--- config.mk ---
export PLATFORM = asap7
export DESIGN_NAME = pid_chn_scheduler_flat
export DESIGN_NICKNAME = d
export VERILOG_FILES = /design/src/rtl/pid_chn_scheduler_if.sv /design/src/rtl/pid_chn_scheduler.sv /design/src/flat_wrapper.sv
export SDC_FILE = /design/constraint.sdc
export NUM_CORES = 1
export LEC_CHECK = 0
export ABC_AREA = 0
export CORE_MARGIN = 1
export CORE_UTILIZATION = 38
export CORNER = BC
export CTS_CLUSTER_SIZE = 20
export DETAILED_ROUTE_END_ITERATION = 6
export DONT_BUFFER_PORTS = 1
export PLACE_DENSITY = 0.53
export SYNTH_ARGS = -nofsm -noshare
export SYNTH_HDL_FRONTEND = slang
export SYNTH_SLANG_ARGS = --single-unit
--- constraint.sdc ---
# times in ps, capacitances in fF
create_clock -name clk -period 559 [get_ports clk]
set_clock_uncertainty 10 [all_clocks]
set_input_delay 139.75 -clock clk [delete_from_list [all_inputs] [get_ports clk]]
set_output_delay 139.75 -clock clk [all_outputs]
set_load 1 [all_outputs]
--- src/rtl/pid_chn_scheduler_if.sv ---
// pid_chn_scheduler_if: sample port from scheduler to the PID core.
// master drives valid/chn/fdb/ref, slave returns tready_i.
interface pid_chn_scheduler_if #(
   parameter int CHN_WIDTH  = 3,
   parameter int DATA_WIDTH = 16
);
   logic                  data_valid_o;
   logic [CHN_WIDTH-1:0]  data_chn_o;
   logic [DATA_WIDTH-1:0] data_fdb_o;
   logic [DATA_WIDTH-1:0] data_ref_o;
   logic                  tready_i;

   modport master (
      output data_valid_o,
      output data_chn_o,
      output data_fdb_o,
      output data_ref_o,
      input  tready_i
   );

   modport slave (
      input  data_valid_o,
      input  data_chn_o,
      input  data_fdb_o,
      input  data_ref_o,
      output tready_i
   );
endinterface

--- src/rtl/pid_chn_scheduler.sv ---
// pid_chn_scheduler: latches per-channel feedback/reference and
// round-robins pending channels onto the PID sample port (pid).
// Ports: clk, rstn (async low), rpm_valid_i/rpm_data_i feedback,
// tr_valid_i/tr_chn_i/tr_data_i reference, stop_i, pid (master),
// pending_o, ovr_cnt_o. Option: PID_SCHED_TIMEOUT_EN (stale fdb).
module pid_chn_scheduler #(
   parameter int NUM_CHN     = 4,
   parameter int DATA_WIDTH  = 16,
   parameter int CHN_WIDTH   = 3,
   parameter int OVR_WIDTH   = 8,
   parameter int TIMEOUT_CYC = 2000000
) (
   input  logic                          clk,
   input  logic                          rstn,
   input  logic [NUM_CHN-1:0]            rpm_valid_i,
   input  logic [NUM_CHN*DATA_WIDTH-1:0] rpm_data_i,
   input  logic                          tr_valid_i,
   input  logic [CHN_WIDTH-1:0]          tr_chn_i,
   input  logic [DATA_WIDTH-1:0]         tr_data_i,
   input  logic [NUM_CHN-1:0]            stop_i,
   pid_chn_scheduler_if.master           pid,
   output logic [NUM_CHN-1:0]            pending_o,
   output logic [NUM_CHN*OVR_WIDTH-1:0]  ovr_cnt_o
);

   typedef enum logic {IDLE, ISSUE} state_t;

   state_t                state_q, state_d;
   logic [DATA_WIDTH-1:0] fdb_q [NUM_CHN];
   logic [DATA_WIDTH-1:0] ref_q [NUM_CHN];
   logic [OVR_WIDTH-1:0]  ovr_q [NUM_CHN];
   logic [NUM_CHN-1:0]    pending_q;
   logic [NUM_CHN-1:0]    load_vec;
   logic [NUM_CHN-1:0]    tout_vec;
   logic [CHN_WIDTH-1:0]  ptr_q, ptr_nxt, sel;
   logic                  found, load, accept;
   logic                  valid_q;
   logic [CHN_WIDTH-1:0]  chn_q;
   logic [DATA_WIDTH-1:0] ofdb_q, oref_q;
   logic [DATA_WIDTH-1:0] sel_fdb, sel_ref;
   logic                  sel_stop;
   int                    j;

   // first pending channel at/after the RR pointer
   always_comb begin
      found = 1'b0;
      sel   = '0;
      j     = 0;
      for (int i = 0; i < NUM_CHN; i++) begin
         j = int'(ptr_q) + i;
         if (j >= NUM_CHN) j = j - NUM_CHN;
         for (int k = 0; k < NUM_CHN; k++) begin
            if (k == j && pending_q[k] && !found) begin
               found = 1'b1;
               sel   = CHN_WIDTH'(k);
            end
         end
      end
   end

   always_comb begin
      sel_fdb  = '0;
      sel_ref  = '0;
      sel_stop = 1'b0;
      load_vec = '0;
      for (int k = 0; k < NUM_CHN; k++) begin
         if (sel == CHN_WIDTH'(k)) begin
            sel_fdb     = fdb_q[k];
            sel_ref     = ref_q[k];
            sel_stop    = stop_i[k];
            load_vec[k] = load;
         end
      end
   end

   always_comb begin
      state_d = state_q;
      load    = 1'b0;
      accept  = 1'b0;
      unique case (state_q)
         IDLE: begin
            if (found) begin
               load    = 1'b1;
               state_d = ISSUE;
            end
         end
         ISSUE: begin
            if (pid.tready_i) begin
               accept  = 1'b1;
               state_d = IDLE;
            end
         end
         default: state_d = IDLE;
      endcase
   end

   assign ptr_nxt = (chn_q == CHN_WIDTH'(NUM_CHN-1)) ?
                    '0 : chn_q + CHN_WIDTH'(1);

   always_ff @(posedge clk or negedge rstn) begin
      if (!rstn) begin
         state_q <= IDLE;
         ptr_q   <= '0;
         valid_q <= 1'b0;
         chn_q   <= '0;
         ofdb_q  <= '0;
         oref_q  <= '0;
      end else begin
         state_q <= state_d;
         if (load) begin
            valid_q <= 1'b1;
            chn_q   <= sel;
            ofdb_q  <= sel_fdb;
            oref_q  <= sel_stop ? '0 : sel_ref;
         end else if (accept) begin
            valid_q <= 1'b0;
            ptr_q   <= ptr_nxt;
         end
      end
   end

   // a strobe in the load cycle re-arms pending with no overrun
   always_ff @(posedge clk or negedge rstn) begin
      if (!rstn) begin
         pending_q <= '0;
         for (int k = 0; k < NUM_CHN; k++) begin
            fdb_q[k] <= '0;
            ref_q[k] <= '0;
            ovr_q[k] <= '0;
         end
      end else begin
         for (int k = 0; k < NUM_CHN; k++) begin
            if (rpm_valid_i[k])
               fdb_q[k] <= rpm_data_i[k*DATA_WIDTH +: DATA_WIDTH];
            else if (tout_vec[k])
               fdb_q[k] <= '0;
            if (tr_valid_i && tr_chn_i == CHN_WIDTH'(k))
               ref_q[k] <= tr_data_i;
            if (rpm_valid_i[k] || tout_vec[k])
               pending_q[k] <= 1'b1;
            else if (load_vec[k])
               pending_q[k] <= 1'b0;
            if (rpm_valid_i[k] && pending_q[k] && !load_vec[k] &&
                ovr_q[k] != '1)
               ovr_q[k] <= ovr_q[k] + OVR_WIDTH'(1);
         end
      end
   end

`ifdef PID_SCHED_TIMEOUT_EN
   localparam int TW = $clog2(TIMEOUT_CYC + 1);
   localparam logic [TW-1:0] TLAST = TW'(TIMEOUT_CYC - 1);

   logic [TW-1:0] tcnt_q [NUM_CHN];

   always_ff @(posedge clk or negedge rstn) begin
      if (!rstn) begin
         for (int k = 0; k < NUM_CHN; k++) tcnt_q[k] <= '0;
      end else begin
         for (int k = 0; k < NUM_CHN; k++) begin
            if (rpm_valid_i[k] || tcnt_q[k] == TLAST)
               tcnt_q[k] <= '0;
            else
               tcnt_q[k] <= tcnt_q[k] + TW'(1);
         end
      end
   end

   for (genvar k = 0; k < NUM_CHN; k++) begin : g_tout
      assign tout_vec[k] = !rpm_valid_i[k] &&
                           tcnt_q[k] == TLAST;
   end
`else
   assign tout_vec = '0;
   // keeps TIMEOUT_CYC referenced when the timeout is built out
   if (TIMEOUT_CYC < 0) begin : g_no_tout
   end
`endif

   for (genvar k = 0; k < NUM_CHN; k++) begin : g_ovr
      assign ovr_cnt_o[k*OVR_WIDTH +: OVR_WIDTH] = ovr_q[k];
   end

   assign pending_o        = pending_q;
   assign pid.data_valid_o = valid_q;
   assign pid.data_chn_o   = chn_q;
   assign pid.data_fdb_o   = ofdb_q;
   assign pid.data_ref_o   = oref_q;

endmodule
--- src/flat_wrapper.sv ---
// flat-port wrapper written by rule: the top's interface ports become plain ports
module pid_chn_scheduler_flat 
#(
   parameter int NUM_CHN     = 4,
   parameter int DATA_WIDTH  = 16,
   parameter int CHN_WIDTH   = 3,
   parameter int OVR_WIDTH   = 8,
   parameter int TIMEOUT_CYC = 2000000
)
  (clk, rstn, rpm_valid_i, rpm_data_i, tr_valid_i, tr_chn_i, tr_data_i, stop_i, pending_o, ovr_cnt_o, pid_data_valid_o, pid_data_chn_o, pid_data_fdb_o, pid_data_ref_o, pid_tready_i);
  pid_chn_scheduler_if #(.CHN_WIDTH(CHN_WIDTH), .DATA_WIDTH(DATA_WIDTH)) pid_i ();
  input  logic clk;
  input  logic rstn;
  input  logic [NUM_CHN-1:0] rpm_valid_i;
  input  logic [NUM_CHN*DATA_WIDTH-1:0] rpm_data_i;
  input  logic tr_valid_i;
  input  logic [CHN_WIDTH-1:0] tr_chn_i;
  input  logic [DATA_WIDTH-1:0] tr_data_i;
  input  logic [NUM_CHN-1:0] stop_i;
  output logic [NUM_CHN-1:0] pending_o;
  output logic [NUM_CHN*OVR_WIDTH-1:0] ovr_cnt_o;
  output wire logic [$bits(pid_i.data_valid_o)-1:0] pid_data_valid_o;
  output wire logic [$bits(pid_i.data_chn_o)-1:0] pid_data_chn_o;
  output wire logic [$bits(pid_i.data_fdb_o)-1:0] pid_data_fdb_o;
  output wire logic [$bits(pid_i.data_ref_o)-1:0] pid_data_ref_o;
  input wire logic [$bits(pid_i.tready_i)-1:0] pid_tready_i;
  assign pid_data_valid_o = pid_i.data_valid_o;
  assign pid_data_chn_o = pid_i.data_chn_o;
  assign pid_data_fdb_o = pid_i.data_fdb_o;
  assign pid_data_ref_o = pid_i.data_ref_o;
  assign pid_i.tready_i = pid_tready_i;
  pid_chn_scheduler #(.NUM_CHN(NUM_CHN), .DATA_WIDTH(DATA_WIDTH), .CHN_WIDTH(CHN_WIDTH), .OVR_WIDTH(OVR_WIDTH), .TIMEOUT_CYC(TIMEOUT_CYC)) u_core (.clk(clk), .rstn(rstn), .rpm_valid_i(rpm_valid_i), .rpm_data_i(rpm_data_i), .tr_valid_i(tr_valid_i), .tr_chn_i(tr_chn_i), .tr_data_i(tr_data_i), .stop_i(stop_i), .pid(pid_i), .pending_o(pending_o), .ovr_cnt_o(ovr_cnt_o));
endmodule
# After elaboration in Yosys (flattened, before gate mapping)
# Cells that the tools add are included.
[op_classes] n_mux=73 reduce_logical=78 n_eq_ne=23 magnitude_cmp=4 n_addsub=12 bitwise=2
[op_table] cell="$eq A3 B32 Y1 const A" count=8
[op_table] cell="$mux W16" count=13
[op_table] cell="$eq A2 B32 Y1 const A" count=4
[op_table] cell="$logic_not A32 Y1" count=4
[op_table] cell="$mux W32" count=4
[op_table] cell="$ge A32 B4 Y1 const B" count=3
[op_table] cell="$sub A32 B4 Y32 const B" count=3
[op_table] cell="$logic_and A1 B1 Y1" count=47
[op_table] cell="$mux W3" count=15
[op_table] cell="$mux W1" count=40
[op_table] cell="$add A8 B1 Y8 const B" count=4
[op_table] cell="$ne A8 B8 Y1 const B" count=4
[op_table] cell="$logic_not A1 Y1" count=19
[op_table] cell="$eq A3 B2 Y1 const B" count=5
[op_table] cell="$reduce_bool A2 Y1" count=5
[op_table] cell="$add A3 B2 Y4 const B" count=2
[op_table] cell="$eq A3 B1 Y1 const B" count=2
[op_table] cell="$logic_not A3 Y1" count=2
[op_table] cell="$add A3 B1 Y4 const B" count=1
[op_table] cell="$sub A3 B3 Y4 const B" count=1
[op_table] cell="$add A3 B1 Y3 const B" count=1
[op_table] cell="$ge A3 B3 Y1 const B" count=1
[op_table] cell="$not A1 Y1" count=2
[op_table] cell="$pmux W1 S2" count=1
[op_table] cell="$reduce_and A2 Y1" count=1
[totals] input_bits=95 elab_cells=214 output_inout_bits=72 ff_bits=204

# Longest topological paths before layout
# Gate-level depths: netlist (run 1).
[depth] ltp_word=56 depth_mapped=9 depth_no_buf=6

# Worst setup path after synthesis (run 1)
# Ideal clock, no wire load.
[synth_timing] path_kind="input-to-reg" startpoint="in rpm_valid_i[1]" endpoint="reg u_core.ovr_q, in the netlist u_core.ovr_cnt_o[12]" stages=6 required_time_ps=533.8 setup_slack_ps=273.2 arrival_time_ps=260.6 path_cell_list="BUFx2 > INVx2 > AOI211x1 > OAI21x1 > OR5x1 > XNOR2x1"
[synth_between] elab_chain_len=3
[synth_lines] element="start: declaration" line="flat_wrapper.sv:14" text="input logic [NUM_CHN-1:0] rpm_valid_i;"
[synth_lines] element="$logic_and A1 B1 Y1 (3 in a row)" line="pid_chn_scheduler.sv:143" text="if (rpm_valid_i[k] && pending_q[k] && !load_vec[k] &&"
[synth_lines] element="end signal: indexed assignment" line="pid_chn_scheduler.sv:145" text="ovr_q[k] <= ovr_q[k] + OVR_WIDTH'(1);"
[synth_lines] element="end: declaration" line="pid_chn_scheduler.sv:31" text="logic [OVR_WIDTH-1:0] ovr_q [NUM_CHN];"
# Every way passes these cells.
# A chain may end at the register's enable or synchronous reset.

# Final worst setup path (run 1)
[layout_timing] startpoint="reg u_core.ptr_q[1]" endpoint="reg u_core.oref_q[10], in the netlist u_core.pid.data_ref_o[10]"
[layout_between] elab_chain_len=56 elab_cells_between_ends=123
[layout_lines] element="start: declaration" line="pid_chn_scheduler.sv:35" text="logic [CHN_WIDTH-1:0] ptr_q, ptr_nxt, sel;"
[layout_lines] element="start signal: assignment" line="pid_chn_scheduler.sv:117" text="ptr_q <= ptr_nxt;"
[layout_lines] element="parallel branches: the longest is 56 deep, another holds $sub A32 B4 Y32"
[layout_lines] element="end signal: assignment" line="pid_chn_scheduler.sv:114" text="oref_q <= sel_stop ? '0 : sel_ref;"
[layout_lines] element="end: declaration" line="pid_chn_scheduler.sv:39" text="logic [DATA_WIDTH-1:0] ofdb_q, oref_q;"
# Several ways; the timed one is not identified.

==> summary.md, run 1 <==
| Metric | Value |
|---|---|
| Status | finished, final reports clean |
| Routed vias/inst | 7.16 |
| Share of cells above drive strength 1 | 22.1% |
| Cell variety after synth | 38 |
| Largest net degree at the start of global routing | 203 |
| Final ANT Viol Nets | 0 |
| Post-CTS setup buffer count | 0 |
| Hpwl dp | 2.24 mm |
| CTS root buf | BUFx4 |
| Number of port buffers | 0 |
| CTS Buffer Depth | 3 |
| Num CTS Buffers | 25 |
| Final Critical Period | 368 ps |
| Drt drc | 0 |
| Commonest cells after routing, fill and taps aside | DFFASRHQNx1, TIEHIx1, INVx1 |
| DRT iter0 DRCs | 320 |
| # fillers | 1966 |
| Hold violation count in the final report | 0 |
| Nets@finish | 1277 |
| Leakage | approximately 0.072 µW |
| Worst setup SP type | flip-flop |
| Ys Warns | 1 |
| GRT Total Usage | 8.31% |
| Slew headroom | 29.9% |
| Post-cts resize count | 0 |
| Min-Delay Path Class | reg2reg |
| Synth Cell Area | 151 µm² |
| Ant. Diodes | 0 |
| Yosys reg bits | 202 |
| Overall power | 2010 µW |
| # H-tree levels | 1 |
| First-pass GRT wire length | roughly 5 mm |
| Starting Density | 38.4% |
| Clock Latency Late Sink | 73 ps |
| Row cnt | 73 |
| Worst Tran Pin Value | 224 ps |
| Max Cap Viol | 0 |
| DIE AREA | 480 µm² |
| Chip Height | around 22 µm |
| DR vias | about 9600 |
| Post-Route WL | ~3.4 mm |
| Seq/Total Area, Yosys | 50.9% |
| Crit path max fanout | 45 |
| Clock Sinks | about 200 |
| Critical Setup Path Class | reg2reg |
| Crit share post-route | roughly two thirds |
| Drt first pass iters | 4 |
| Number of global-route vias before repair | 8388 |
| Global placer's final weighted congestion | around 0.53 |
| Die W | around 22 µm |
| Arrival @ worst endpoint | 424 ps |
| CP required | 615 ps |
| Final setup vio count | 0 |
| Clock slew at reported path FFs | 12 ps |
| IO Count | 167 |
| Grt ovf | 0 |
| Post-Synthesis Cells | 1016 |
| Area Overhead vs Synth | 9.13% |
| Slew Viols, Final | 0 |
| Fmax | 2720 MHz |
| Pwr per Cell Area | 12200 mW/mm² |
| Routed length per instance | approximately 2.5 µm |
| Core Footprint | around 390 µm² |
| Hold Buf Count CTS | 0 |
| RSZ-0062 raised after global routing | no |
| Final Util | between 40% and 50% |
| Peak VDD IR | ~2.5 mV |
| CTS tree | done |
| Setup TNS Final | 0 ps |
| Worst Setup End Kind | flip-flop |
| Post-synthesis area per instance | 0.148 µm² |
==> state kept, by name, summed over array words and instances (netlist names) <==
register and count:
u_core.pid.data_fdb_o 16, u_core.fdb_q 64, u_core.ref_q 64, u_core.state_q 1
u_core.pid.data_valid_o 1, u_core.ovr_cnt_o 32, u_core.pending_o 4, u_core.ptr_q 2
u_core.pid.data_ref_o 16, u_core.pid.data_chn_o 2
==> critical path, stage by stage, from the launching register on <==
cell	delay [ps]
DFFASRHQNx1	38
BUFx3	38
OAI21x1	19
AO21x2	51
AO22x1	91
NAND2x1	10
AO32x1	51
AO22x2	35
==> layer usage <==
| metal | track usage (%) | up-vias | routed length, µm |
|---|---|---|---|
| M5 | 2.62 | 0 | 166 |
| M4 | 3.47 | 135 | 371 |
| M6 | 0 | 0 | 0 |
| M1 | - | 3488 | - |
| M2 | 19.1 | 5440 | 1300 |
| M7 | 0 | - | 0 |
| M3 | 15.8 | 527 | 1540 |
==> Yosys cell counts, drive strengths merged <==
library cell / n / area [µm²]
DFFASRHQN: 202 / 76.6
INV: 176 / 7.80
AO21: 92 / 8.08
NAND2: 91 / 7.96
OA21: 71 / 7.25
BUF: 68 / 5.58
AND2: 60 / 5.25
NOR2: 40 / 3.50
AO221: 34 / 4.96
OA211: 34 / 3.97
OR3: 31 / 2.71
XNOR2: 22 / 3.57
AO32: 18 / 2.10
AO22: 17 / 2.38
AO31: 17 / 3.97
OAI21: 15 / 1.75
OR4: 10 / 1.02
OR5: 5 / 0.583
AND3: 2 / 0.175
AOI21: 2 / 0.233
OR2: 2 / 0.175
AND4: 1 / 0.102
AO211: 1 / 0.233
AOI211: 1 / 0.175
AOI221: 1 / 0.204
AOI22: 1 / 0.146
TIEHI: 1 / 0.0437
TIELO: 1 / 0.0437
==> where the power goes <==
part	internal, µW	switching, µW	total (µW)
clock	235	194	428
combinational	395	408	803
sequential	673	101	774
==> area by class of cell <==
type	instances	area, µm²	share of cell area [%]
well taps	146	4.26	2.59
repair buffers	6	0.875	0.533
clock inverters	2	0.146	0.0888
clock buffers	36	5.26	3.20
flip-flops and latches	202	76.6	46.6
multi-input cells	568	60.5	36.8
tie cells	203	8.88	5.41
inverters	176	7.80	4.75
==> path summary, 6_finish.rpt <==
check                                                 start                                     to  slack [ps]  depth (start not counted)
max                             u_core.ptr_q[1]$_DFFE_PN0P_  u_core.pid.data_ref_o[10]$_DFFE_PN0P_         191                          7
min                        u_core.ovr_cnt_o[30]$_DFFE_PN0P_       u_core.ovr_cnt_o[31]$_DFFE_PN0P_          28                          1
max reg2reg                     u_core.ptr_q[1]$_DFFE_PN0P_  u_core.pid.data_ref_o[10]$_DFFE_PN0P_         191                          7
min reg2reg                u_core.ovr_cnt_o[30]$_DFFE_PN0P_       u_core.ovr_cnt_o[31]$_DFFE_PN0P_          28                          1
max in group asynchronous                              rstn           u_core.ref_q[47]$_DFFE_PN0P_         400                          1
min in group asynchronous                              rstn       u_core.ovr_cnt_o[19]$_DFFE_PN0P_          39                          0
==> stage by stage <==
stage | cells | setup slack, ps | area (µm²) | hold slack (ps)
after floorplan | 1217 | 273 | 159 | 27.8
after global placement | 1300 | 201 | 158 | 29.7
after detailed placement | 1300 | 198 | 158 | 29.9
after CTS | 1338 | 195 | 164 | 28.8
after global routing | 1339 | 177 | 164 | 29.7
final | 1339 | 191 | 164 | 28.3
==> logic make-up after synthesis <==
| kind of cell | after synthesis | share of synthesized area [%] |
|---|---|---|
| xor gates and xnor gates | 22 | 2.37 |
| and+or+nand+nor | 242 | 14.3 |
| buffers and inverters | 244 | 8.89 |
| other | 2 | 0.0581 |
| DFF | 202 | 50.9 |
| AOI/OAI and AO/OA | 304 | 23.5 |
No activity file was read; power rests on OpenSTA's default activity.
==> run 2: changes to the inputs <==
- ABC_AREA: 0 -> 1
- clock period: 559 -> 380 ps (I/O delays scaled with it)
==> run 2 against run 1 <==
  * Synthesized cell count increased by 3.9%
  * Via count decreased by 0.83%
  * Worst hold slack got worse by 18 ps
  * Wire length increased by 2.4%
  * Register-to-register slack got worse by 160 ps
  * Final cell count increased by 5.8%
  * Sequential cell count unchanged
  * Global-route usage increased by 0.19 points
  * Utilization increased by 0.66 points
  * Critical path depth increased by 5
  * Largest power group unchanged
==> summary.md, run 2 <==
| Metric | Value |
|---|---|
| Status | finished, final reports clean |
| # H-tree levels | 1 (unchanged) |
| R2r worst-path depth | 12 (+5) |
| Comb pwr share | 54.0% (+14 points) |
| Cell variety after synth | 34 (-11%) |
| Routed vias/inst | 6.72 (-6.2%) |
| Sw power | 1850 µW (+160%) |
| R2r endpoint | u_core.ovr_cnt_o[28]$_DFFE_PN0P_ |
| Drt first pass iters | 4 (unchanged) |
| Number of global-route vias before repair | 8435 (+0.56%) |
| Drt drc | 0 (unchanged) |
| Final Critical Period | 344 ps (-23.6 ps) |
| Worst Tran Pin Value | 241 ps (+17.0 ps) |
| Hold violation count in the final report | 0 (unchanged) |
| CP required | 428 ps (-187 ps) |
| Worst setup SP type | flip-flop |
| Slew headroom | 24.6% (-5.3 points) |
| Post-Synthesis Cells | 1056 (+3.9%) |
| Max Cap Viol | 0 (unchanged) |
| Die W | 22.1 µm (+0.85%) |
| First-pass GRT wire length | 5.12 mm (+2.0%) |
| Row cnt | 74 (+1.4%) |
| Final ANT Viol Nets | 0 (unchanged) |
| Commonest cells after routing, fill and taps aside | DFFASRHQNx1, TIEHIx1, NOR2x1 |
| Final setup vio count | 0 (unchanged) |
| Post-Route WL | 3.45 mm (+2.4%) |
| CTS tree | done |
| # fillers | 2077 (+5.6%) |
| Ys Warns | 1 (unchanged) |
| Num CTS Buffers | 25 (unchanged) |
| IO Count | 167 (unchanged) |
| Reg-to-reg setup timing slack | 36 ps (-155 ps) |
| Placed cell areas | 164 µm² (+3.3%) |
| Sw frac | 45.6% (+11 points) |
| Yosys top cell area share | 49.9% (-0.94 points) |
| Area Overhead vs Synth | 11.2% |
| Crit share post-route | 90.6% (+25 points) |
| Grt ovf | 0 (unchanged) |
| Arrival @ worst endpoint | 392 ps (-32 ps) |
| Clock Sinks | 202 (unchanged) |
| Post-synth top area cell | DFFASRHQNx1 |
| Min-Delay Path Class | in2reg |
| Setup TNS Final | 0 ps (unchanged) |
| Peak VDD IR | 9.99 mV (+300%) |
| Slew Viols, Final | 0 (unchanged) |
| Top cell types by occurrence after synthesis | DFFASRHQNx1, NOR2x1, INVx1 |
| FFs w/ async S/R, synth | 100% (unchanged) |
| CP endpoint | u_core.ovr_cnt_o[28]$_DFFE_PN0P_ |
| Fmax | 2900 MHz (+6.9%) |
| Critical Path Start | u_core.ptr_q[0]$_DFFE_PN0P_ |
| FF-to-FF Start | u_core.ptr_q[0]$_DFFE_PN0P_ |
| Most frequent cell after synthesis | DFFASRHQNx1 |
| Pwr per Cell Area | 23800 mW/mm² (+95%) |
| Number of port buffers | 0 (unchanged) |
| Nets@finish | 1347 (+5.5%) |
| Clock slew at reported path FFs | 13 ps (about the same) |
| Clock Latency Late Sink | 74 ps (about the same) |
| Post-cts resize count | 0 (unchanged) |
| RSZ-0062 raised after global routing | no |
| Worst hold slack | 10.4 ps (-17.8 ps) |
| DRT iter0 DRCs | 145 (-55%) |
| Ranking of synthesized cells by area | DFFASRHQNx1, NOR2x1, NAND2x1, AO21x1, OAI21x1 |
| Ant. Diodes | 0 (unchanged) |
| Yosys reg bits | 202 (unchanged) |
| DR vias | 9510 (-0.83%) |
| Share of cells above drive strength 1 | 15.5% (-6.6 points) |
| Leakage | 0.0744 µW (+3.3%) |
| Hpwl dp | 2.33 mm (+4.3%) |
| Chip Height | 22.1 µm (+0.85%) |
| CTS root buf | BUFx4 |
| Core Footprint | 400 µm² (+2.2%) |
| DIE AREA | 488 µm² (+1.7%) |
| CTS Buffer Depth | 3 (unchanged) |
| Synth Cell Area | 153 µm² (+1.9%) |
| Post-synthesis area per instance | 0.145 µm² (-2.0%) |
| Critical Setup Path Class | reg2reg |
| Starting Density | 38.3% (-0.12 points) |
| Largest net degree at the start of global routing | 202 (-0.49%) |
| Part of the power in registers | 28.9% (-9.7 points) |
| Clock power share | 17.1% (-4.3 points) |
| Predominant post-synthesis flop cell | DFFASRHQNx1 |
| Final Util | 42.6% (+0.66 points) |
| Worst Setup End Kind | flip-flop |
| Global placer's final weighted congestion | 0.567 (+6.6%) |
| Routed length per instance | 2.44 µm (-3.2%) |
| Crit path max fanout | 19 (-58%) |
| Cell area after layout | 171 µm² (+3.8%) |
| P_int | 2210 µW (+69%) |
| GRT Total Usage | 8.50% (+0.19 points) |
| Seq/Total Area, Yosys | 49.9% (-0.94 points) |
[run 2: how the worst min path moves through the flow]
stage | endpoint | startpoint | slack, ps | cells past startpoint
floorplan | u_core.ovr_cnt_o[4]$_DFFE_PN0P_ | u_core.ovr_cnt_o[4]$_DFFE_PN0P_ | 27 | 1
global placement | u_core.ovr_cnt_o[6]$_DFFE_PN0P_ | u_core.ovr_cnt_o[6]$_DFFE_PN0P_ | 28 | 1
detailed placement | u_core.ovr_cnt_o[4]$_DFFE_PN0P_ | u_core.ovr_cnt_o[4]$_DFFE_PN0P_ | 28 | 1
CTS | u_core.ovr_cnt_o[27]$_DFFE_PN0P_ | rstn | 0.03 | 0
global route | u_core.fdb_q[32]$_DFFE_PN0P_ | rpm_data_i[16] | 3 | 1
finish | u_core.fdb_q[11]$_DFFE_PN0P_ | rpm_data_i[59] | 10 | 1
[run 2: area by class of cell]
| type | instances | area (µm²) | area share (%) |
|---|---|---|---|
| multi-input cells | 642 | 65.2 | 38.2 |
| repair buffers | 20 | 2.22 | 1.30 |
| flip-flops and latches | 202 | 76.6 | 44.9 |
| clock buffers | 41 | 6.05 | 3.55 |
| well taps | 148 | 4.32 | 2.53 |
| inverters | 158 | 7.17 | 4.21 |
| clock inverters | 2 | 0.146 | 0.0855 |
| tie cells | 203 | 8.88 | 5.21 |
[run 2: power by group through the flow]
stage	logic (µW)	clock network [µW]	registers [µW]
floorplan	1990	0	1160
global placement	2190	0	1190
detailed placement	2200	0	1190
CTS	2200	711	1170
global route	2320	739	1190
finish	2190	693	1170
[run 2: critical path, cell delays in order, from the launching register on]
cell and delay [ps]:
DFFASRHQNx1 55, BUFx3 29, NOR2x2 13, NAND2x1 15
NAND2x2 18, NOR3x2 18, NAND2x1 14, OAI21x1 28
BUFx3 37, NAND2x2 28, NAND2x2 17, NOR2x1 14
XOR2x2 26
[run 2: cells by family (layout without fill, tap and decap cells)]
family	Yosys count	in the layout	synth area share, %
other	2	203	0.0570
xor gates and xnor gates	20	20	2.09
AOI/OAI and AO/OA	280	280	19.6
buffers and inverters	210	221	7.52
DFF	202	202	49.9
and+or+nand+nor	342	342	20.8
[run 2: what timing repair did]
action	in CTS	in global routing
setup buffers	0	0
hold buffers	1	3
endpoints found under the hold margin	2	37
[run 2: metal layers]
layer / track usage (%) / share of wire, % / up-vias / wire length (µm)
M1: - / - / 3483 / -
M2: 21.0 / 42 / 5416 / 1440
M3: 14.8 / 42 / 476 / 1460
M4: 3.29 / 10 / 133 / 351
M5: 3.25 / 5.7 / 2 / 197
M6: 0 / 0 / 0 / 0
M7: 0 / 0 / - / 0
[run 2: through the flow]
| stage | setup WS, ps | cells | total power, µW |
|---|---|---|---|
| 2_1_floorplan | 86.7 | 1257 | 3150 |
| 3_3_place_gp | 42.4 | 1368 | 3380 |
| 3_5_place_dp | 39.7 | 1368 | 3390 |
| 4_1_cts | 37.0 | 1412 | 4090 |
| 5_1_grt | 25.0 | 1416 | 4250 |
| 6_report | 35.7 | 1416 | 4060 |
==> run 3: changes to the inputs <==
- ABC_AREA: 1 -> unset
==> run 3 against run 2 <==
  * Critical endpoint is now u_core.pid.data_ref_o[12]$_DFFE_PN0P_
  * The run now ends with slew limit unresolved
  * Die area is 1.7% lower
  * Worst hold slack worse by 3.2 ps
  * Critical path type unchanged
  * Fmax is 12% higher
  * Total power is 25% lower
  * Clock-buffer cell count is 1 higher
==> summary.md, run 3 (same netlist as run 1, synthesis figures left out) <==
| Metric | Value |
|---|---|
| Status | finished, violations left |
| Failing checks | slew limit |
| GRT Total Usage | 8.44% (-0.058 points) |
| Die W | 21.9 µm (-0.85%) |
| CP Cell Sequence | BUFx3 -> OAI21x1 -> AO21x2 -> BUFx3 -> AO221x1 -> OAI21x1 -> AO32x1 -> AO22x2 |
| Crit share post-route | 81.2% (-9.4 points) |
| Clock power share | 23.9% (+6.8 points) |
| M3 Resource Use GR | 16.3% (+1.5 points) |
| Hpwl dp | 2.29 mm (-2.0%) |
| Slew headroom | -166% (-190 points) |
| Delay-heaviest family, CP | compound AO/OA/AOI/OAI gates |
| Row cnt | 73 (-1.4%) |
| Starting Density | 38.4% (+0.12 points) |
| Final Critical Period | 308 ps (-35.8 ps) |
| Clock Sinks | 202 (unchanged) |
| Clock Latency Late Sink | 74 ps (about the same) |
| Sw power | 1030 µW (-44%) |
| Worst Tran Pin Value | 850 ps (+609 ps) |
| IO Count | 167 (unchanged) |
| Gr busiest metal | M2 |
| Max Cap Viol | 0 (unchanged) |
| Number of global-route vias before repair | 8557 (+1.4%) |
| Grt M4 use | 3.29% (-0.0036 points) |
| Slew Viols, Final | 147 (+147) |
| Hold violation count in the final report | 0 (unchanged) |
| Worst Setup End Kind | flip-flop |
| Multi-input gate area | 60.5 µm² (-7.2%) |
| Worst hold slack | 7.23 ps (-3.22 ps) |
| Ant. Diodes | 0 (unchanged) |
| Final setup margin | 71.5 ps (+35.8 ps) |
| P_int | 2020 µW (-8.2%) |
| Inst Count DP | 1312 (-4.1%) |
| CTS Buffer Depth | 3 (unchanged) |
| RSZ-0062 raised after global routing | no |
| Max incr delay on CP | 60 ps (+5 ps) |
| Global placer's final weighted congestion | 0.516 (-9.0%) |
| Leakage | 0.0742 µW (-0.34%) |
| Share of cells above drive strength 1 | 23.2% (+7.7 points) |
| Grt ovf | 0 (unchanged) |
| Routed vias/inst | 7.21 (+7.3%) |
| CP required | 436 ps (+8 ps) |
| Critical Setup Path Class | reg2reg |
| First-pass GRT wire length | 5.10 mm (-0.37%) |
| Area Overhead vs Synth | 10.5% |
| Post-Route WL | 3.40 mm (-1.4%) |
| DR vias | 9773 (+2.8%) |
| Core Footprint | 392 µm² (-2.1%) |
| Worst setup SP type | flip-flop |
| Final ANT Viol Nets | 0 (unchanged) |
| FF+latch area | 76.6 µm² (unchanged) |
| Routed length per instance | 2.51 µm (+2.9%) |
| Post-CTS setup buffer count | 0 (unchanged) |
| Peak VDD IR | 3.55 mV (-64%) |
| Commonest cells after routing, fill and taps aside | DFFASRHQNx1, TIEHIx1, INVx1 |
| # fillers | 1967 (-5.3%) |
| Arrival @ worst endpoint | 364 ps (-28 ps) |
| Largest net degree at the start of global routing | 196 (-3.0%) |
| DIE AREA | 480 µm² (-1.7%) |
| Fmax | 3240 MHz (+12%) |
| Overall power | 3060 µW (-25%) |
| Pwr per Cell Area | 18400 mW/mm² (-23%) |
| Final setup vio count | 0 (unchanged) |
| Chip Height | 21.9 µm (-0.85%) |
| Crit path max fanout | 34 (+15) |
| Nets@finish | 1289 (-4.3%) |
| WP buf/inv | 2 (unchanged) |
| Comb pwr share | 38.7% (-15 points) |
| Clock slew at reported path FFs | 11 ps (-2 ps) |
| Setup TNS Final | 0 ps (unchanged) |
| M2 usage in global routing | 19.6% (-1.4 points) |
| Post-cts resize count | 0 (unchanged) |
| DRT iter0 DRCs | 284 (+96%) |
| Min-Delay Path Class | in2reg |
| Drt drc | 0 (unchanged) |
| CTS root buf | BUFx4 |
| Part of the power in registers | 37.5% (+8.6 points) |
| Drt first pass iters | 4 (unchanged) |
| Hold Buf Count CTS | 1 (unchanged) |
| Number of port buffers | 0 (unchanged) |
| Post-place setup slack | 74.5 ps (+34.8 ps) |
| CTS tree | done |
| Sw frac | 33.8% (-12 points) |
| Slowest CP cell | DFFASRHQNx1 |
| Fin cells | 1356 (-4.2%) |
| Num CTS Buffers | 25 (unchanged) |
| # H-tree levels | 1 (unchanged) |
run 3: stage by stage:
stage               util (%)  area, µm²
floorplan                  -        159
global placement        40.7        160
detailed placement      40.7        160
CTS                     42.5        166
global route            42.5        166
finish                  42.5        166
run 3: final cells by class:
class | instances | share of cell area, %
multi-input cells | 568 | 36.4
inverters | 176 | 4.69
flip-flops and latches | 202 | 46.0
well taps | 146 | 2.56
repair buffers | 18 | 1.01
clock buffers | 42 | 3.96
tie cells | 203 | 5.34
clock inverters | 1 | 0.0438
run 3: worst reg2reg max path: cells and delay by family (launching register included):
kind	cells	stage delay, ps
flops	1	60
buf+inv	2	65
compound gates	6	169
run 3: power groups by stage:
stage | logic [µW] | clock network, µW | registers, µW
2_1_floorplan | 1110 | 0 | 1130
3_3_place_gp | 1190 | 0 | 1150
3_5_place_dp | 1190 | 0 | 1150
4_1_cts | 1200 | 745 | 1140
5_1_grt | 1250 | 772 | 1150
6_report | 1180 | 731 | 1150
run 3: final timing paths:
path / to / cells past startpoint / from / slack [ps]
worst max register to register: u_core.pid.data_ref_o[12]$_DFFE_PN0P_ / 8 / u_core.ptr_q[1]$_DFFE_PN0P_ / 72
min in group asynchronous: u_core.ovr_cnt_o[4]$_DFFE_PN0P_ / 0 / rstn / 8
worst max-delay path: u_core.pid.data_ref_o[12]$_DFFE_PN0P_ / 8 / u_core.ptr_q[1]$_DFFE_PN0P_ / 72
max in group asynchronous: u_core.ptr_q[1]$_DFFE_PN0P_ / 0 / rstn / 117
worst min-delay path: u_core.pid.data_valid_o$_DFFE_PN0P_ / 1 / pid_tready_i / 7
worst min register to register: u_core.ovr_cnt_o[31]$_DFFE_PN0P_ / 1 / u_core.ovr_cnt_o[31]$_DFFE_PN0P_ / 31
run 3: per-layer routing:
metal	wire length, µm	part of all wire [%]	up-vias
M1	-	-	3518
M4	384	11	140
M7	0	0	-
M3	1580	46	549
M5	153	4.5	0
M6	0	0	0
M2	1290	38	5566
